--- src/rtl/mmio_uart_tx.sv ---
// mmio_uart_tx: MMIO-attached 8N1 UART transmitter with a small TX FIFO,
// a programmable baud divisor, sticky overflow and a TX-empty interrupt.
// Register map (word offsets): 0x0 TXDATA, 0x4 STATUS, 0x8 CTRL, 0xC BAUDDIV.
module mmio_uart_tx #(
    parameter logic [31:0] BASE_ADDR   = 32'h1000_0000,
    parameter int          FIFO_DEPTH  = 8,
    parameter logic [15:0] DEFAULT_DIV = 16'd434
) (
    input  logic        clk,
    input  logic        reset,
    input  logic [31:0] bus_addr,
    input  logic [31:0] bus_wr_data,
    output logic [31:0] bus_rd_data,
    input  logic        bus_cs,
    input  logic        bus_wr,
    input  logic        bus_rd,
    output logic        uart_tx,
    output logic        irq_tx_empty
);
    localparam int AW = $clog2(FIFO_DEPTH);
    localparam int CW = AW + 1;

    typedef enum logic [1:0] {IDLE, START, DATA, STOP} state_t;

    state_t          state_reg, state_next;
    logic [7:0]      fifo_mem [FIFO_DEPTH];
    logic [AW-1:0]   wr_ptr_reg, rd_ptr_reg;
    logic [CW-1:0]   count_reg, count_next;
    logic            ovf_reg, ovf_next;
    logic            en_reg, irq_en_reg;
    logic [15:0]     div_reg;
    logic [15:0]     baud_reg, baud_next;
    logic [2:0]      bit_idx_reg, bit_idx_next;
    logic [7:0]      shifter_reg, shifter_next;
    logic            tx_reg, tx_next;
    logic            irq_reg;

    logic            hit, wr_txdata, wr_ctrl, wr_div;
    logic [1:0]      sel;
    logic            empty, full, pop, push_ok, push_drop, bit_done;
    logic [15:0]     bit_load;
    logic [5:0]      count_ext;
    logic            unused_bits;

    assign hit       = bus_cs && (bus_addr[31:4] == BASE_ADDR[31:4]);
    assign sel       = bus_addr[3:2];
    assign wr_txdata = hit && bus_wr && (sel == 2'd0);
    assign wr_ctrl   = hit && bus_wr && (sel == 2'd2);
    assign wr_div    = hit && bus_wr && (sel == 2'd3);
    assign empty     = (count_reg == '0);
    assign full      = (count_reg == CW'(FIFO_DEPTH));
    // A divisor of zero behaves like one: each bit lasts a single clock.
    assign bit_load  = (div_reg == 16'd0) ? 16'd0 : div_reg - 16'd1;
    assign bit_done  = (baud_reg == 16'd0);
    assign count_ext = 6'(count_reg);
    assign unused_bits = ^{bus_addr[1:0], bus_wr_data[31:16]};

    // Next-state for the serialiser: bit timing, shifting and FIFO pops.
    always_comb begin
        state_next   = state_reg;
        baud_next    = baud_reg;
        bit_idx_next = bit_idx_reg;
        shifter_next = shifter_reg;
        pop          = 1'b0;
        case (state_reg)
            IDLE: begin
                if (en_reg && !empty) begin
                    pop          = 1'b1;
                    state_next   = START;
                    baud_next    = bit_load;
                    shifter_next = fifo_mem[rd_ptr_reg];
                end
            end
            START: begin
                if (bit_done) begin
                    state_next   = DATA;
                    baud_next    = bit_load;
                    bit_idx_next = 3'd0;
                end else begin
                    baud_next = baud_reg - 16'd1;
                end
            end
            DATA: begin
                if (bit_done) begin
                    baud_next = bit_load;
                    if (bit_idx_reg == 3'd7) begin
                        state_next = STOP;
                    end else begin
                        bit_idx_next = bit_idx_reg + 3'd1;
                        shifter_next = {1'b0, shifter_reg[7:1]};
                    end
                end else begin
                    baud_next = baud_reg - 16'd1;
                end
            end
            STOP: begin
                if (bit_done) begin
                    if (en_reg && !empty) begin
                        pop          = 1'b1;
                        state_next   = START;
                        baud_next    = bit_load;
                        shifter_next = fifo_mem[rd_ptr_reg];
                    end else begin
                        state_next = IDLE;
                    end
                end else begin
                    baud_next = baud_reg - 16'd1;
                end
            end
            default: state_next = IDLE;
        endcase
        // Line level follows the state being entered so uart_tx stays registered.
        case (state_next)
            START:   tx_next = 1'b0;
            DATA:    tx_next = shifter_next[0];
            default: tx_next = 1'b1;
        endcase
    end

    // FIFO occupancy and sticky overflow; a pop frees room for a same-cycle push.
    always_comb begin
        push_ok   = wr_txdata && (!full || pop);
        push_drop = wr_txdata && !push_ok;
        count_next = count_reg;
        case ({push_ok, pop})
            2'b10:   count_next = count_reg + CW'(1);
            2'b01:   count_next = count_reg - CW'(1);
            default: count_next = count_reg;
        endcase
        ovf_next = ovf_reg;
        if (wr_ctrl && bus_wr_data[1]) ovf_next = 1'b0;
        if (push_drop)                 ovf_next = 1'b1;
    end

    // State, control and output registers.
    always_ff @(posedge clk or posedge reset) begin
        if (reset) begin
            state_reg   <= IDLE;
            wr_ptr_reg  <= '0;
            rd_ptr_reg  <= '0;
            count_reg   <= '0;
            ovf_reg     <= 1'b0;
            en_reg      <= 1'b1;
            irq_en_reg  <= 1'b0;
            div_reg     <= DEFAULT_DIV;
            baud_reg    <= 16'd0;
            bit_idx_reg <= 3'd0;
            shifter_reg <= 8'd0;
            tx_reg      <= 1'b1;
            irq_reg     <= 1'b0;
        end else begin
            state_reg   <= state_next;
            count_reg   <= count_next;
            ovf_reg     <= ovf_next;
            baud_reg    <= baud_next;
            bit_idx_reg <= bit_idx_next;
            shifter_reg <= shifter_next;
            tx_reg      <= tx_next;
            irq_reg     <= irq_en_reg && empty && (state_reg == IDLE);
            if (push_ok) wr_ptr_reg <= wr_ptr_reg + AW'(1);
            if (pop)     rd_ptr_reg <= rd_ptr_reg + AW'(1);
            if (wr_ctrl) begin
                en_reg     <= bus_wr_data[0];
                irq_en_reg <= bus_wr_data[2];
            end
            if (wr_div) div_reg <= bus_wr_data[15:0];
        end
    end

    // FIFO storage; emptied on reset by the pointer/count reset alone.
    always_ff @(posedge clk) begin
        if (push_ok) fifo_mem[wr_ptr_reg] <= bus_wr_data[7:0];
    end

    // Combinational read mux, zero unless this is a load hitting the block.
    always_comb begin
        bus_rd_data = 32'h0;
        if (hit && bus_rd) begin
            case (sel)
                2'd1:    bus_rd_data = {22'h0, count_ext, ovf_reg, empty, full,
                                        (state_reg != IDLE)};
                2'd2:    bus_rd_data = {29'h0, irq_en_reg, 1'b0, en_reg};
                2'd3:    bus_rd_data = {16'h0, div_reg};
                default: bus_rd_data = 32'h0;
            endcase
        end
    end

    assign uart_tx      = tx_reg;
    assign irq_tx_empty = irq_reg;
endmodule

--- config.mk ---
export PLATFORM = asap7
export DESIGN_NAME = mmio_uart_tx
export DESIGN_NICKNAME = d
export VERILOG_FILES = /design/src/rtl/mmio_uart_tx.sv
export SDC_FILE = /design/constraint.sdc
export NUM_CORES = 1
export LEC_CHECK = 0
export BUFFER_PORTS_ARGS = -buffer_cell BUFx2_ASAP7_75t_R
export CAP_MARGIN = 30
export CORE_ASPECT_RATIO = 0.7
export CORE_MARGIN = 3
export CORE_UTILIZATION = 59
export CORNER = WC
export DETAILED_ROUTE_END_ITERATION = 7
export MAX_ROUTING_LAYER = M5
export PLACE_DENSITY = 0.91
export RECOVER_POWER = 50
export SYNTH_ARGS = -nofsm -noshare
export SYNTH_HDL_FRONTEND = slang
export SYNTH_SLANG_ARGS = --single-unit
--- constraint.sdc ---
# times in ps, capacitances in fF
create_clock -name clk -period 662 [get_ports clk]
set_input_delay 99.3 -clock clk [delete_from_list [all_inputs] [get_ports clk]]
set_output_delay 99.3 -clock clk [all_outputs]
set_load 2 [all_outputs]
* Word level (Yosys, flattened, before mapping)
Memories as Yosys holds them, arrays and structs flattened.
Cells that the tools add are included.
** Operators by class
- Add/sub/neg operators :: 7
- Multiply operators :: 0
- Divide/modulo/power cells :: 0
- Order comparisons :: 0
- Equal/unequal tests :: 17
- Shifts and indexed selects :: 0
- Multiplexer cells :: 32
- Bitwise gates (word level) :: 0
- Reductions and logical operators :: 29
** Operator list (count)
- $pmux W16 S3 :: 2
- $mux W16 :: 5
- $logic_not A16 Y1 :: 2
- $mux W8 :: 4
- $sub A16 B1 Y16 const B :: 2
- $eq A28 B25 Y1 const B :: 1
- $pmux W8 S3 :: 1
- $eq A2 B2 Y1 const B :: 6
- $logic_and A1 B1 Y1 :: 12
- $mux W2 :: 5
- $add A3 B1 Y3 const B :: 3
- $mux W3 :: 3
- $eq A2 B1 Y1 const B :: 4
- $ne A2 B2 Y1 const B :: 4
- $pmux W2 S4 :: 1
- $pmux W4 S2 :: 1
- $reduce_and A4 Y1 :: 2
- $reduce_bool A2 Y1 :: 4
- $mux W1 :: 7
- $pmux W3 S2 :: 1
- $add A4 B1 Y4 const B :: 1
- $eq A4 B4 Y1 const B :: 1
- $logic_not A2 Y1 :: 2
- $logic_not A4 Y1 :: 1
- 7 further kinds :: 10
** Storage, ports and cells
- Bits in registers :: 60
- Bits in latches :: 0
- RAM bits :: 64
- ROM bits :: 0
- Input port bits :: 69
- Output and inout port bits :: 34
- Word-level logic and storage cells :: 100
- Memories :: 1
** Memories
- fifo_mem :: words 8, width 8, read ports 1, clocked after memory_dff 0, write ports 1, line 26 : logic [7:0] fifo_mem [FIFO_DEPTH];

* Longest topological paths before layout
Gate-level depths: netlist of run 1.
- Depth after elaboration :: 11
- Depth in mapped cells :: 11

* Worst setup path before layout of run 1
OpenSTA, ideal clock, no wires.
- Kind :: input to register
- Start :: input port bus_addr[24]
- End :: register count_reg[2]
- Library setup time :: 34.5 ps
- Data arrival time :: 584.3 ps
- Data required time :: 627.5 ps
- Path slack :: 43.2 ps
- Stages :: 10
- Buffers on the path :: 0
- Cell sequence :: OR4x1 OR5x1 OR2x2 OR5x1 NAND2x1 INVx1 FAx1 INVx1 OA21x2 XOR2x2
** On the way
- Word-level cells in the longest chain between the ends :: 7
** Ends and longest elaborated chain
- start: declaration :: line 11 : input logic [31:0] bus_addr,
- $eq A28 B25 Y1 * :: line 45 : assign hit = bus_cs && (bus_addr[31:4] == BASE_ADDR[31:4]);
- $logic_and A1 B1 Y1 * :: line 45
- $logic_and A1 B1 Y1 * (2 in series) :: line 47 : assign wr_txdata = hit && bus_wr && (sel == 2'd0);
- $logic_and A1 B1 Y1 * :: line 122 : push_ok = wr_txdata && (!full || pop);
- $eq A2 B1 Y1 or $eq A2 B2 Y1 (tied branches) :: line 125 : case ({push_ok, pop})
- $pmux W4 S2 or $reduce_bool A2 Y1 (tied branches)
- end signal: assignment :: line 153 : count_reg <= count_next;
- end: declaration :: line 28 : logic [CW-1:0] count_reg, count_next;
Every way passes the cells marked *; elsewhere a longest branch is shown, timed or not.
A chain may end at the register's enable or synchronous reset.

* Final worst setup path of run 1
- Start :: input port bus_addr[28]
- End :: output port bus_rd_data[3]
** On the way
- Word-level cells in the longest chain between the ends :: 4
** Ends and longest elaborated chain
- $eq A28 B25 Y1 :: line 45
- $logic_and A1 B1 Y1 :: line 45
- $logic_and A1 B1 Y1 :: line 178 : if (hit && bus_rd) begin
- $mux W16 :: line 178
- end: declaration :: line 13 : output logic [31:0] bus_rd_data,
No other way between the ends.

==> results of run 1 <==
[Yosys cell counts, types with 6 or more instances]
master | number | area share
BUFx2 | 67 | 0.044
AND4x1 | 17 | 0.016
AND3x1 | 39 | 0.031
BUFx6f | 6 | 0.0078
OA21x2 | 103 | 0.094
XNOR2x2 | 21 | 0.030
NOR2x1 | 36 | 0.028
AND2x2 | 20 | 0.016
AO221x1 | 6 | 0.0078
OR2x2 | 18 | 0.014
NAND2x1 | 129 | 0.10
INVx1 | 64 | 0.025
AND5x1 | 6 | 0.0063
BUFx3 | 8 | 0.0063
DFFASRHQNx1 | 60 | 0.20
OAI22x1 | 12 | 0.016
OR3x1 | 31 | 0.024
AO21x1 | 49 | 0.038
OA211x2 | 35 | 0.037
DFFHQNx1 | 64 | 0.17
OR4x1 | 18 | 0.016
OAI21x1 | 15 | 0.016
OR5x1 | 6 | 0.0063
AOI21x1 | 11 | 0.012
[routing by layer]
layer / GRT usage / up-vias
M3: 0.1402 / 717
M1: - / 3118
M7: - / -
M5: 0.01171 / 0
M2: 0.1693 / 4422
M6: - / 0
M4: 0.04908 / 70
[final timing paths]
check | start | endpoint | cells after the start
setup / recovery | bus_addr[28] | bus_rd_data[3] | 9
hold / removal | bus_wr_data[13] | div_reg[13] | 2
setup reg to reg | baud_reg[10] | count_reg[2] | 10
hold reg to reg | bit_idx_reg[2] | bit_idx_reg[2] | 1
max in group asynchronous | reset | baud_reg[6] | 3
min in group asynchronous | reset | state_reg[1] | 2
[metrics by stage]
stage | setup slack (ps) | total power [W] | std cells
floorplan | 43.22 | 0.0001706 | 942
global route | 25.46 | 0.0003875 | 1076
global placement | 37.91 | 0.0001741 | 1044
detailed placement | 36.34 | 0.0001743 | 1044
CTS | 40.89 | 0.0003797 | 1076
finish | 38.35 | 0.0003809 | 1076
[report_power, final]
part | internal, W | switching, W | leakage [nW]
clock | 0.000123 | 0.0000881 | 117
combinational | 0.00000382 | 0.00000905 | 1170
sequential | 0.000156 | 0.0000000000912 | 381
[kinds of logic after synthesis]
family / share of synthesized area
AOI/OAI and AO/OA: 0.2355
xor gates and xnor gates: 0.03450
adders and majority gates: 0.001830
other: 0.0007841
buffers and inverters: 0.08873
and+or+nand+nor: 0.2675
DFF: 0.3711
[final cells by class]
type	instances	area share
clock buffers	20	0.03556
clock inverters	12	0.02227
inverters	64	0.02239
multi-input cells	594	0.4811
flip-flops and latches	124	0.3312
well taps	82	0.01912
tie cells	76	0.02659
repair buffers	104	0.06180
[worst reg2reg max path, delay by kind of cell (launching register included)]
kind | cells | stage delay [ps]
simple gates | 5 | 277
compound gates | 2 | 82
xor+xnor | 1 | 48
flops | 1 | 116
fa+ha+maj | 1 | 34
buf+inv | 1 | 22
==> flow_summary.toml, run 1 <==
[routing]
m2_length_um = 838
highest_layer = "M5"
ant_nets = 0
drtPass1Iterations = 4
routedWlPerCell_um = 2.354
drc = 0
m3WireLength_um = 1136
vias = 8327
vias_per_cell = 7.739
wl_m4_um = 505
drt_iter0_markers = 273
routed_wl_um = 2533

[timing]
max_slew_margin = -0.9810
finalCritPeriodShare = 0.9421
setup_viol = 0
rsz0062_at_grt = "no"
tightest_slew_ps = 633.9
drv_slew = 45
max_freq_ghz = 1.603
finClkSkew_ps = 11.03
holdWs_ps = 5.849
hold_viol = 0
layout_min_cycle_time_ps = 623.6
setup-tns-final_ps = 0

[power_and_ir_drop]
p_leak_nw = 1666
peakVddDrop_v = 0.002407
power.density_nw_per_um2 = 3047

[job]
maxCapViolCount = 0

[finish]
stdcell_area_sq_um = 125.0
largest_register_ffs = 64
nets = 1051
final_cell_mix = "NAND2x1 (129), OA21x2 (103), BUFx2 (98)"
regArea_sq_um = 41.41
multi_input_area_sq_um = 60.16
drive_gt1_frac = 0.3461
fill_cells = 851
insertedDiodeCount = 0
syn_to_final_growth_pct = 12.08
final_common_cell = "NAND2x1"
final_core_utilization = 0.6903

[setup_path]
start_kind = "primary input"
crit_slowest_cell = "OR5x1"
critPathMaxFanout = 14
critPathKind = "primary input to output pin"
worst_path_most_repeated_cell = "BUFx2"
cp.required_ps = 563
path_delay_family = "simple AND/OR/NAND/NOR gates"
cp_slowest_stage_delay_ps = 85
ff2ff_setup_slack_ps = 52
cp.arrival_ps = 524
crit_chain = "BUFx2 > INVx1 > OR4x2 > OR2x2 > OR5x1 > OR4x1 > BUFx3 > OAI22x1 > BUFx2"
end_kind = "output pin"
path_buf_inv = 4

[clock_tree]
clock-sinks = 124
root_buffer = "BUFx4"
cts_setup_buffers = 0
ctsHoldBuffers = 0
clk_pin_slew_ps = 26
numCtsBuffers = 17
cts_resized = 0
cts_tree = "built"
clk_path_buf_depth = 2
htree_levels = 4
clkLatencyLatePin_ps = 129

[run_status]
status = "finished, violations left"
violations = "max-slew violations"

[global_routing]
grt_max_degree = 45
grt_pass1_wl_um = 3871
gr-total-overflow = 0
first_global_vias = 7428
grtUsageTotal = 0.09850

[logic_synthesis]
synthCells = 868
synth_ff_type = "DFFHQNx1"
synth-seq-cells = 124
async_flop_share = 0.4839
synthDistinctLibCells = 41
synthesis.area_sq_um = 111.6
yosysWarnings = 1
synth_seq_area_share = 0.3711
avgSynthCellArea_sq_um = 0.1285

[floorplan]
core-area_sq_um = 181.1
dieWidth_um = 22.44
start_util = 0.6160
io_pins = 103
dieArea_sq_um = 392.7
die_h_um = 17.51
rows = 41

[worst_hold_path]
hold_class = "primary input to flip-flop"

[place]
dp_hpwl_um = 1831
placed_area_sq_um = 117.9
place_congestion = 0.6424
port_buffers = 68
(Power assumes the default switching activity.)
==> run 2, diff against run 1 <==
--- a/config.mk
+++ b/config.mk
@@ -7,9 +7,11 @@
 export LEC_CHECK = 0
 export BUFFER_PORTS_ARGS = -buffer_cell BUFx2_ASAP7_75t_R
 export CAP_MARGIN = 30
+export CELL_PAD_IN_SITES_DETAIL_PLACEMENT = 0
+export CELL_PAD_IN_SITES_GLOBAL_PLACEMENT = 1
 export CORE_ASPECT_RATIO = 0.7
 export CORE_MARGIN = 3
-export CORE_UTILIZATION = 59
+export CORE_UTILIZATION = 47
 export CORNER = WC
 export DETAILED_ROUTE_END_ITERATION = 7
 export MAX_ROUTING_LAYER = M5
==> run 2 against run 1 <==
Effect of this change: the run still ends with max-slew violations unresolved; largest cell class unchanged; register-to-register slack improved by 12 ps; largest power group unchanged; flip-flop and latch count unchanged; utilization is 14 points lower; via count is 1.8% lower; maximum frequency rose by 0.81%; critical path type unchanged; sequential power is essentially flat; worst hold slack better by 0.17 ps.
==> flow_summary.toml, run 2 (synthesis results as in run 1) <==
[finish]
fill_cells = 1183
final_common_cell = "NAND2x1"
regArea_sq_um = 41.41
syn_to_final_growth_pct = 13.42
stdcell_area_sq_um = 126.5
insertedDiodeCount = 0
drive_gt1_frac = 0.3513
largest_register_ffs = 64
multi_input_area_sq_um = 60.16
fin_cells = 1094
final_cell_mix = "NAND2x1 (129), BUFx2 (105), OA21x2 (103)"
nets = 1059

[timing]
layout_min_cycle_time_ps = 618.6
tightest_slew_ps = 657.0
setup_viol = 0
rsz0062_at_grt = "no"
finClkSkew_ps = 9.357
setup-tns-final_ps = 0
finalCritPeriodShare = 0.9345
max_slew_margin = -1.053
hold_viol = 0
max_freq_ghz = 1.617
drv_slew = 46
holdWs_ps = 6.015

[clock_tree]
clk_pin_slew_ps = 26
cts_setup_buffers = 0
root_buffer = "BUFx4"
numCtsBuffers = 17
clkLatencyLatePin_ps = 126
cts_tree = "built"
clk_path_buf_depth = 2
ctsHoldBuffers = 0
clock-sinks = 124
cts_resized = 0
htree_levels = 4

[routing]
drtPass1Iterations = 4
vias_per_cell = 7.471
ant_nets = 0
routed_wl_um = 2474
drt_iter0_markers = 220
drc = 0
routedWlPerCell_um = 2.261
vias = 8173

[power_and_ir_drop]
p_int_w = 0.0002798
power.density_nw_per_um2 = 3016
peakVddDrop_v = 0.001439
netSwitchingFraction = 0.2623
comb_power_share = 0.038
p_clk_frac = 0.553
power_frac_seq = 0.409
p_sw_w = 0.0001001
p_leak_nw = 1675

[floorplan]
io_pins = 103
dieWidth_um = 24.41
die_h_um = 18.89
dieArea_sq_um = 461.2
rows = 46
start_util = 0.4893
core-area_sq_um = 228.0

[run_status]
status = "finished, violations left"
violations = "max-slew violations"

[job]
maxCapViolCount = 0

[setup_path]
critPathMaxFanout = 14
cp_slowest_stage_delay_ps = 85
end_kind = "output pin"
cp.arrival_ps = 519
worst_path_most_repeated_cell = "BUFx2"
crit_chain = "BUFx2 > INVx1 > OR4x2 > OR2x2 > OR5x1 > OR4x1 > BUFx5 > OAI22x1 > BUFx2"
critPathKind = "primary input to output pin"
crit_slowest_cell = "OR5x1"
cp.required_ps = 563
start_kind = "primary input"

[global_routing]
gr-total-overflow = 0
grt_pass1_wl_um = 3757
grtUsageTotal = 0.08207
grt_max_degree = 46
first_global_vias = 7073

[worst_hold_path]
hold_class = "primary input to flip-flop"

[place]
dp_hpwl_um = 1798
port_buffers = 68
place_congestion = 0.6174
placed_area_sq_um = 118.3
dp_cells = 1056
==> run 2: cell types whose count changed in the layout (fill, tap and decap cells not counted) <==
cell / previous run / this run
BUFx10: 17 / 16
BUFx2: 98 / 105
BUFx3: 5 / 6
BUFx5: 0 / 1
BUFx6f: 1 / 0
CKINVDCx6p67: 2 / 4
CKINVDCx8: 1 / 2
INVx4: 1 / 0
INVx5: 2 / 0
INVx6: 1 / 2
==> run 2: through the flow <==
| stage | utilization | total power [W] | setup WS, ps |
|---|---|---|---|
| 2_1_floorplan | - | 0.0001706 | 43.22 |
| 3_3_place_gp | 0.5189 | 0.0001743 | 38.63 |
| 3_5_place_dp | 0.5189 | 0.0001743 | 38.41 |
| 4_1_cts | 0.5534 | 0.0003819 | 43.96 |
| 5_1_grt | 0.5549 | 0.0003903 | 31.84 |
| 6_report | 0.5549 | 0.0003816 | 43.39 |
==> run 2: path summary, 6_finish.rpt <==
path | start | end | slack (ps) | depth (start not counted)
worst min register to register | baud_reg[7] | baud_reg[7] | 92 | 1
min in group asynchronous | reset | state_reg[1] | 149 | 2
worst min-delay path | bus_wr_data[15] | div_reg[15] | 6 | 2
worst max-delay path | bus_addr[28] | bus_rd_data[7] | 43 | 9
worst max register to register | count_reg[2] | fifo_mem[7][3] | 63 | 8
max in group asynchronous | reset | div_reg[10] | 244 | 3
==> run 2: final cells by class <==
| class | instances | share of cell area |
|---|---|---|
| tie cells | 76 | 0.02627 |
| multi-input cells | 594 | 0.4754 |
| inverters | 64 | 0.02212 |
| repair buffers | 112 | 0.06556 |
| well taps | 92 | 0.02120 |
| flip-flops and latches | 124 | 0.3272 |
| clock buffers | 19 | 0.03353 |
| clock inverters | 13 | 0.02869 |
==> run 2: worst max-delay path, delay by kind of cell <==
family	cells	cell delay [ps]
buffers and inverters	4	128
AO/OA/AOI/OAI	1	28
AND/OR/NAND/NOR	4	261
==> run 2: power by group through the flow <==
stage / logic (W) / registers, W / clock network, W
after floorplan: 0.00000972 / 0.000161 / 0
after global placement: 0.0000136 / 0.000161 / 0
after detailed placement: 0.0000137 / 0.000161 / 0
after CTS: 0.0000137 / 0.000156 / 0.000212
after global routing: 0.0000154 / 0.000156 / 0.000219
final: 0.0000144 / 0.000156 / 0.000211
==> run 2: metal layers <==
layer | wire, um | GRT usage
M6 | 0 | -
M7 | 0 | -
M2 | 977 | 0.1542
M4 | 385 | 0.03611
M3 | 1065 | 0.1086
M5 | 46 | 0.01124
==> run 3, diff against run 2 <==
==> constraint.sdc (replaced) <==
# times in ps, capacitances in fF
create_clock -name clk -period 662 [get_ports clk]
set_input_delay 132.4 -clock clk [delete_from_list [all_inputs] [get_ports clk]]
set_output_delay 132.4 -clock clk [all_outputs]
set_load 2 [all_outputs]
==> run 3 against run 2 <==
Effect of this change: setup slack lost 40 ps; cell count up 0.37%; final area is 0.65% lower; the flow still finishes with violations (max-slew violations); largest cell class unchanged; register-to-register slack about the same; worst hold slack better by 35 ps; total power decreased by 0.11%; die area did not move.
==> flow_summary.toml, run 3 (synthesis results as in run 1) <==
[clock_tree]
ctsHoldBuffers = 0
clk_path_buf_depth = 2
root_buffer = "BUFx4"
numCtsBuffers = 17
htree_levels = 4
clk_pin_slew_ps = 23
clkLatencyLatePin_ps = 125
clock-sinks = 124
cts_tree = "built"

[timing]
tightest_slew_ps = 584.0
setup-tns-final_ps = 0
finalCritPeriodShare = 0.9942
hold_viol = 0
rsz0062_at_grt = "yes"
layout_min_cycle_time_ps = 658.1
setup_viol = 0
finClkSkew_ps = 8.387
max_freq_ghz = 1.519
drv_slew = 38
max_slew_margin = -0.8249

[global_routing]
grt.m2_usage = 0.1593
first_global_vias = 7075
gr-total-overflow = 0
grt.m4_usage = 0.03603
grt_max_degree = 38
grtUsageTotal = 0.08443
busiest_layer = "M2"
grt_pass1_wl_um = 3843
use_m3 = 0.1095

[routing]
vias_per_cell = 7.503
drtPass1Iterations = 4
routedWlPerCell_um = 2.306
drc = 0
routed_wl_um = 2532
drt_iter0_markers = 264
vias = 8238
ant_nets = 0

[finish]
syn_to_final_growth_pct = 12.69
insertedDiodeCount = 0
fill_cells = 1186
stdcell_area_sq_um = 125.7
largest_register_ffs = 64
drive_gt1_frac = 0.3549
fin_cells = 1098
final_common_cell = "NAND2x1"
nets = 1063
final_cell_mix = "NAND2x1 (129), OA21x2 (103), BUFx2 (99)"

[setup_path]
start_kind = "primary input"
critPathKind = "primary input to output pin"
cp.required_ps = 530
cp_slowest_stage_delay_ps = 79
crit_chain = "BUFx12f > OR4x2 > OR2x2 > OR5x1 > OR4x1 > BUFx6f > OAI22x1 > BUFx3"
r2r_end = "count_reg[2]"
reg2reg_depth = 10
cp.arrival_ps = 526
ff2ff_setup_slack_ps = 63
r2r_start = "baud_reg[15]"
end_kind = "output pin"
crit_slowest_cell = "OR4x1"
critPathMaxFanout = 7

[power_and_ir_drop]
p_leak_nw = 1712
p_total_w = 0.0003812
peakVddDrop_v = 0.001616
power.density_nw_per_um2 = 3032

[place]
port_buffers = 68
dp_cells = 1064
place_congestion = 0.6143
placed_area_sq_um = 119.0
dp_hpwl_um = 1847

[worst_hold_path]
hold_class = "primary input to flip-flop"
whs_path_depth = 2
hold_end = "div_reg[12]"
hold_start = "bus_wr_data[12]"

[floorplan]
die_h_um = 18.89
start_util = 0.4893
io_pins = 103
dieWidth_um = 24.41
rows = 46
dieArea_sq_um = 461.2
core-area_sq_um = 228.0

[run_status]
violations = "max-slew violations"
status = "finished, violations left"

[job]
maxCapViolCount = 0
-- run 3: cell count changes in the layout (fill, tap and decap cells not counted), sizes merged --
cell,previous run,this run
CKINVDC,10,1
INV,67,70
BUF,131,141
-- run 3: layout make-up --
| type | instances | area [sq um] | share of cell area |
|---|---|---|---|
| well taps | 92 | 2.683 | 0.02134 |
| repair buffers | 116 | 9.229 | 0.07341 |
| flip-flops and latches | 124 | 41.41 | 0.3294 |
| clock buffers | 25 | 5.176 | 0.04117 |
| multi-input cells | 594 | 60.16 | 0.4785 |
| inverters | 64 | 2.814 | 0.02238 |
| tie cells | 76 | 3.324 | 0.02644 |
| clock inverters | 7 | 0.9331 | 0.007422 |
-- run 3: critical path, delay by kind of cell --
family / cells / cell delay (ps)
buf+inv: 3 / 100
compound gates: 1 / 23
simple gates: 4 / 269
-- run 3: stage by stage --
step	util	hold slack, ps	setup WS (ps)
3_5_place_dp	0.5219	89.45	-3.489
3_3_place_gp	0.5219	88.96	-2.144
2_1_floorplan	-	83.72	7.184
5_1_grt	0.5513	33.50	-5.400
6_report	0.5513	41.33	3.873
4_1_cts	0.5499	37.20	0.5482
-- run 3: worst max path at each step --
stage	from	slack, ps	endpoint
floorplan	bus_addr[28]	7	bus_rd_data[6]
global placement	bus_addr[28]	-2	bus_rd_data[6]
detailed placement	bus_addr[28]	-3	bus_rd_data[5]
CTS	bus_addr[7]	0.5	bus_rd_data[6]
global route	bus_addr[7]	-5	bus_rd_data[6]
finish	bus_addr[7]	4	bus_rd_data[6]
-- run 3: repair_timing --
item                       4_1_cts  5_1_grt
resized for setup               12        9
cloned                           1        0
setup buffers                    0        1
setup endpoints to repair        6        7
pin swaps                        4        5
-- run 3: report_power, final --
part           internal (W)     switching, W
registers          0.000156  0.0000000000938
logic            0.00000446       0.00000889
clock network      0.000133        0.0000772
total              0.000293        0.0000861
-- run 3: per-layer routing --
| metal | up-vias | routed length, um |
|---|---|---|
| M1 | 3142 | - |
| M2 | 4426 | 968 |
| M3 | 602 | 1082 |
| M4 | 68 | 422 |
| M5 | 0 | 59 |
| M6 | 0 | 0 |
| M7 | - | 0 |
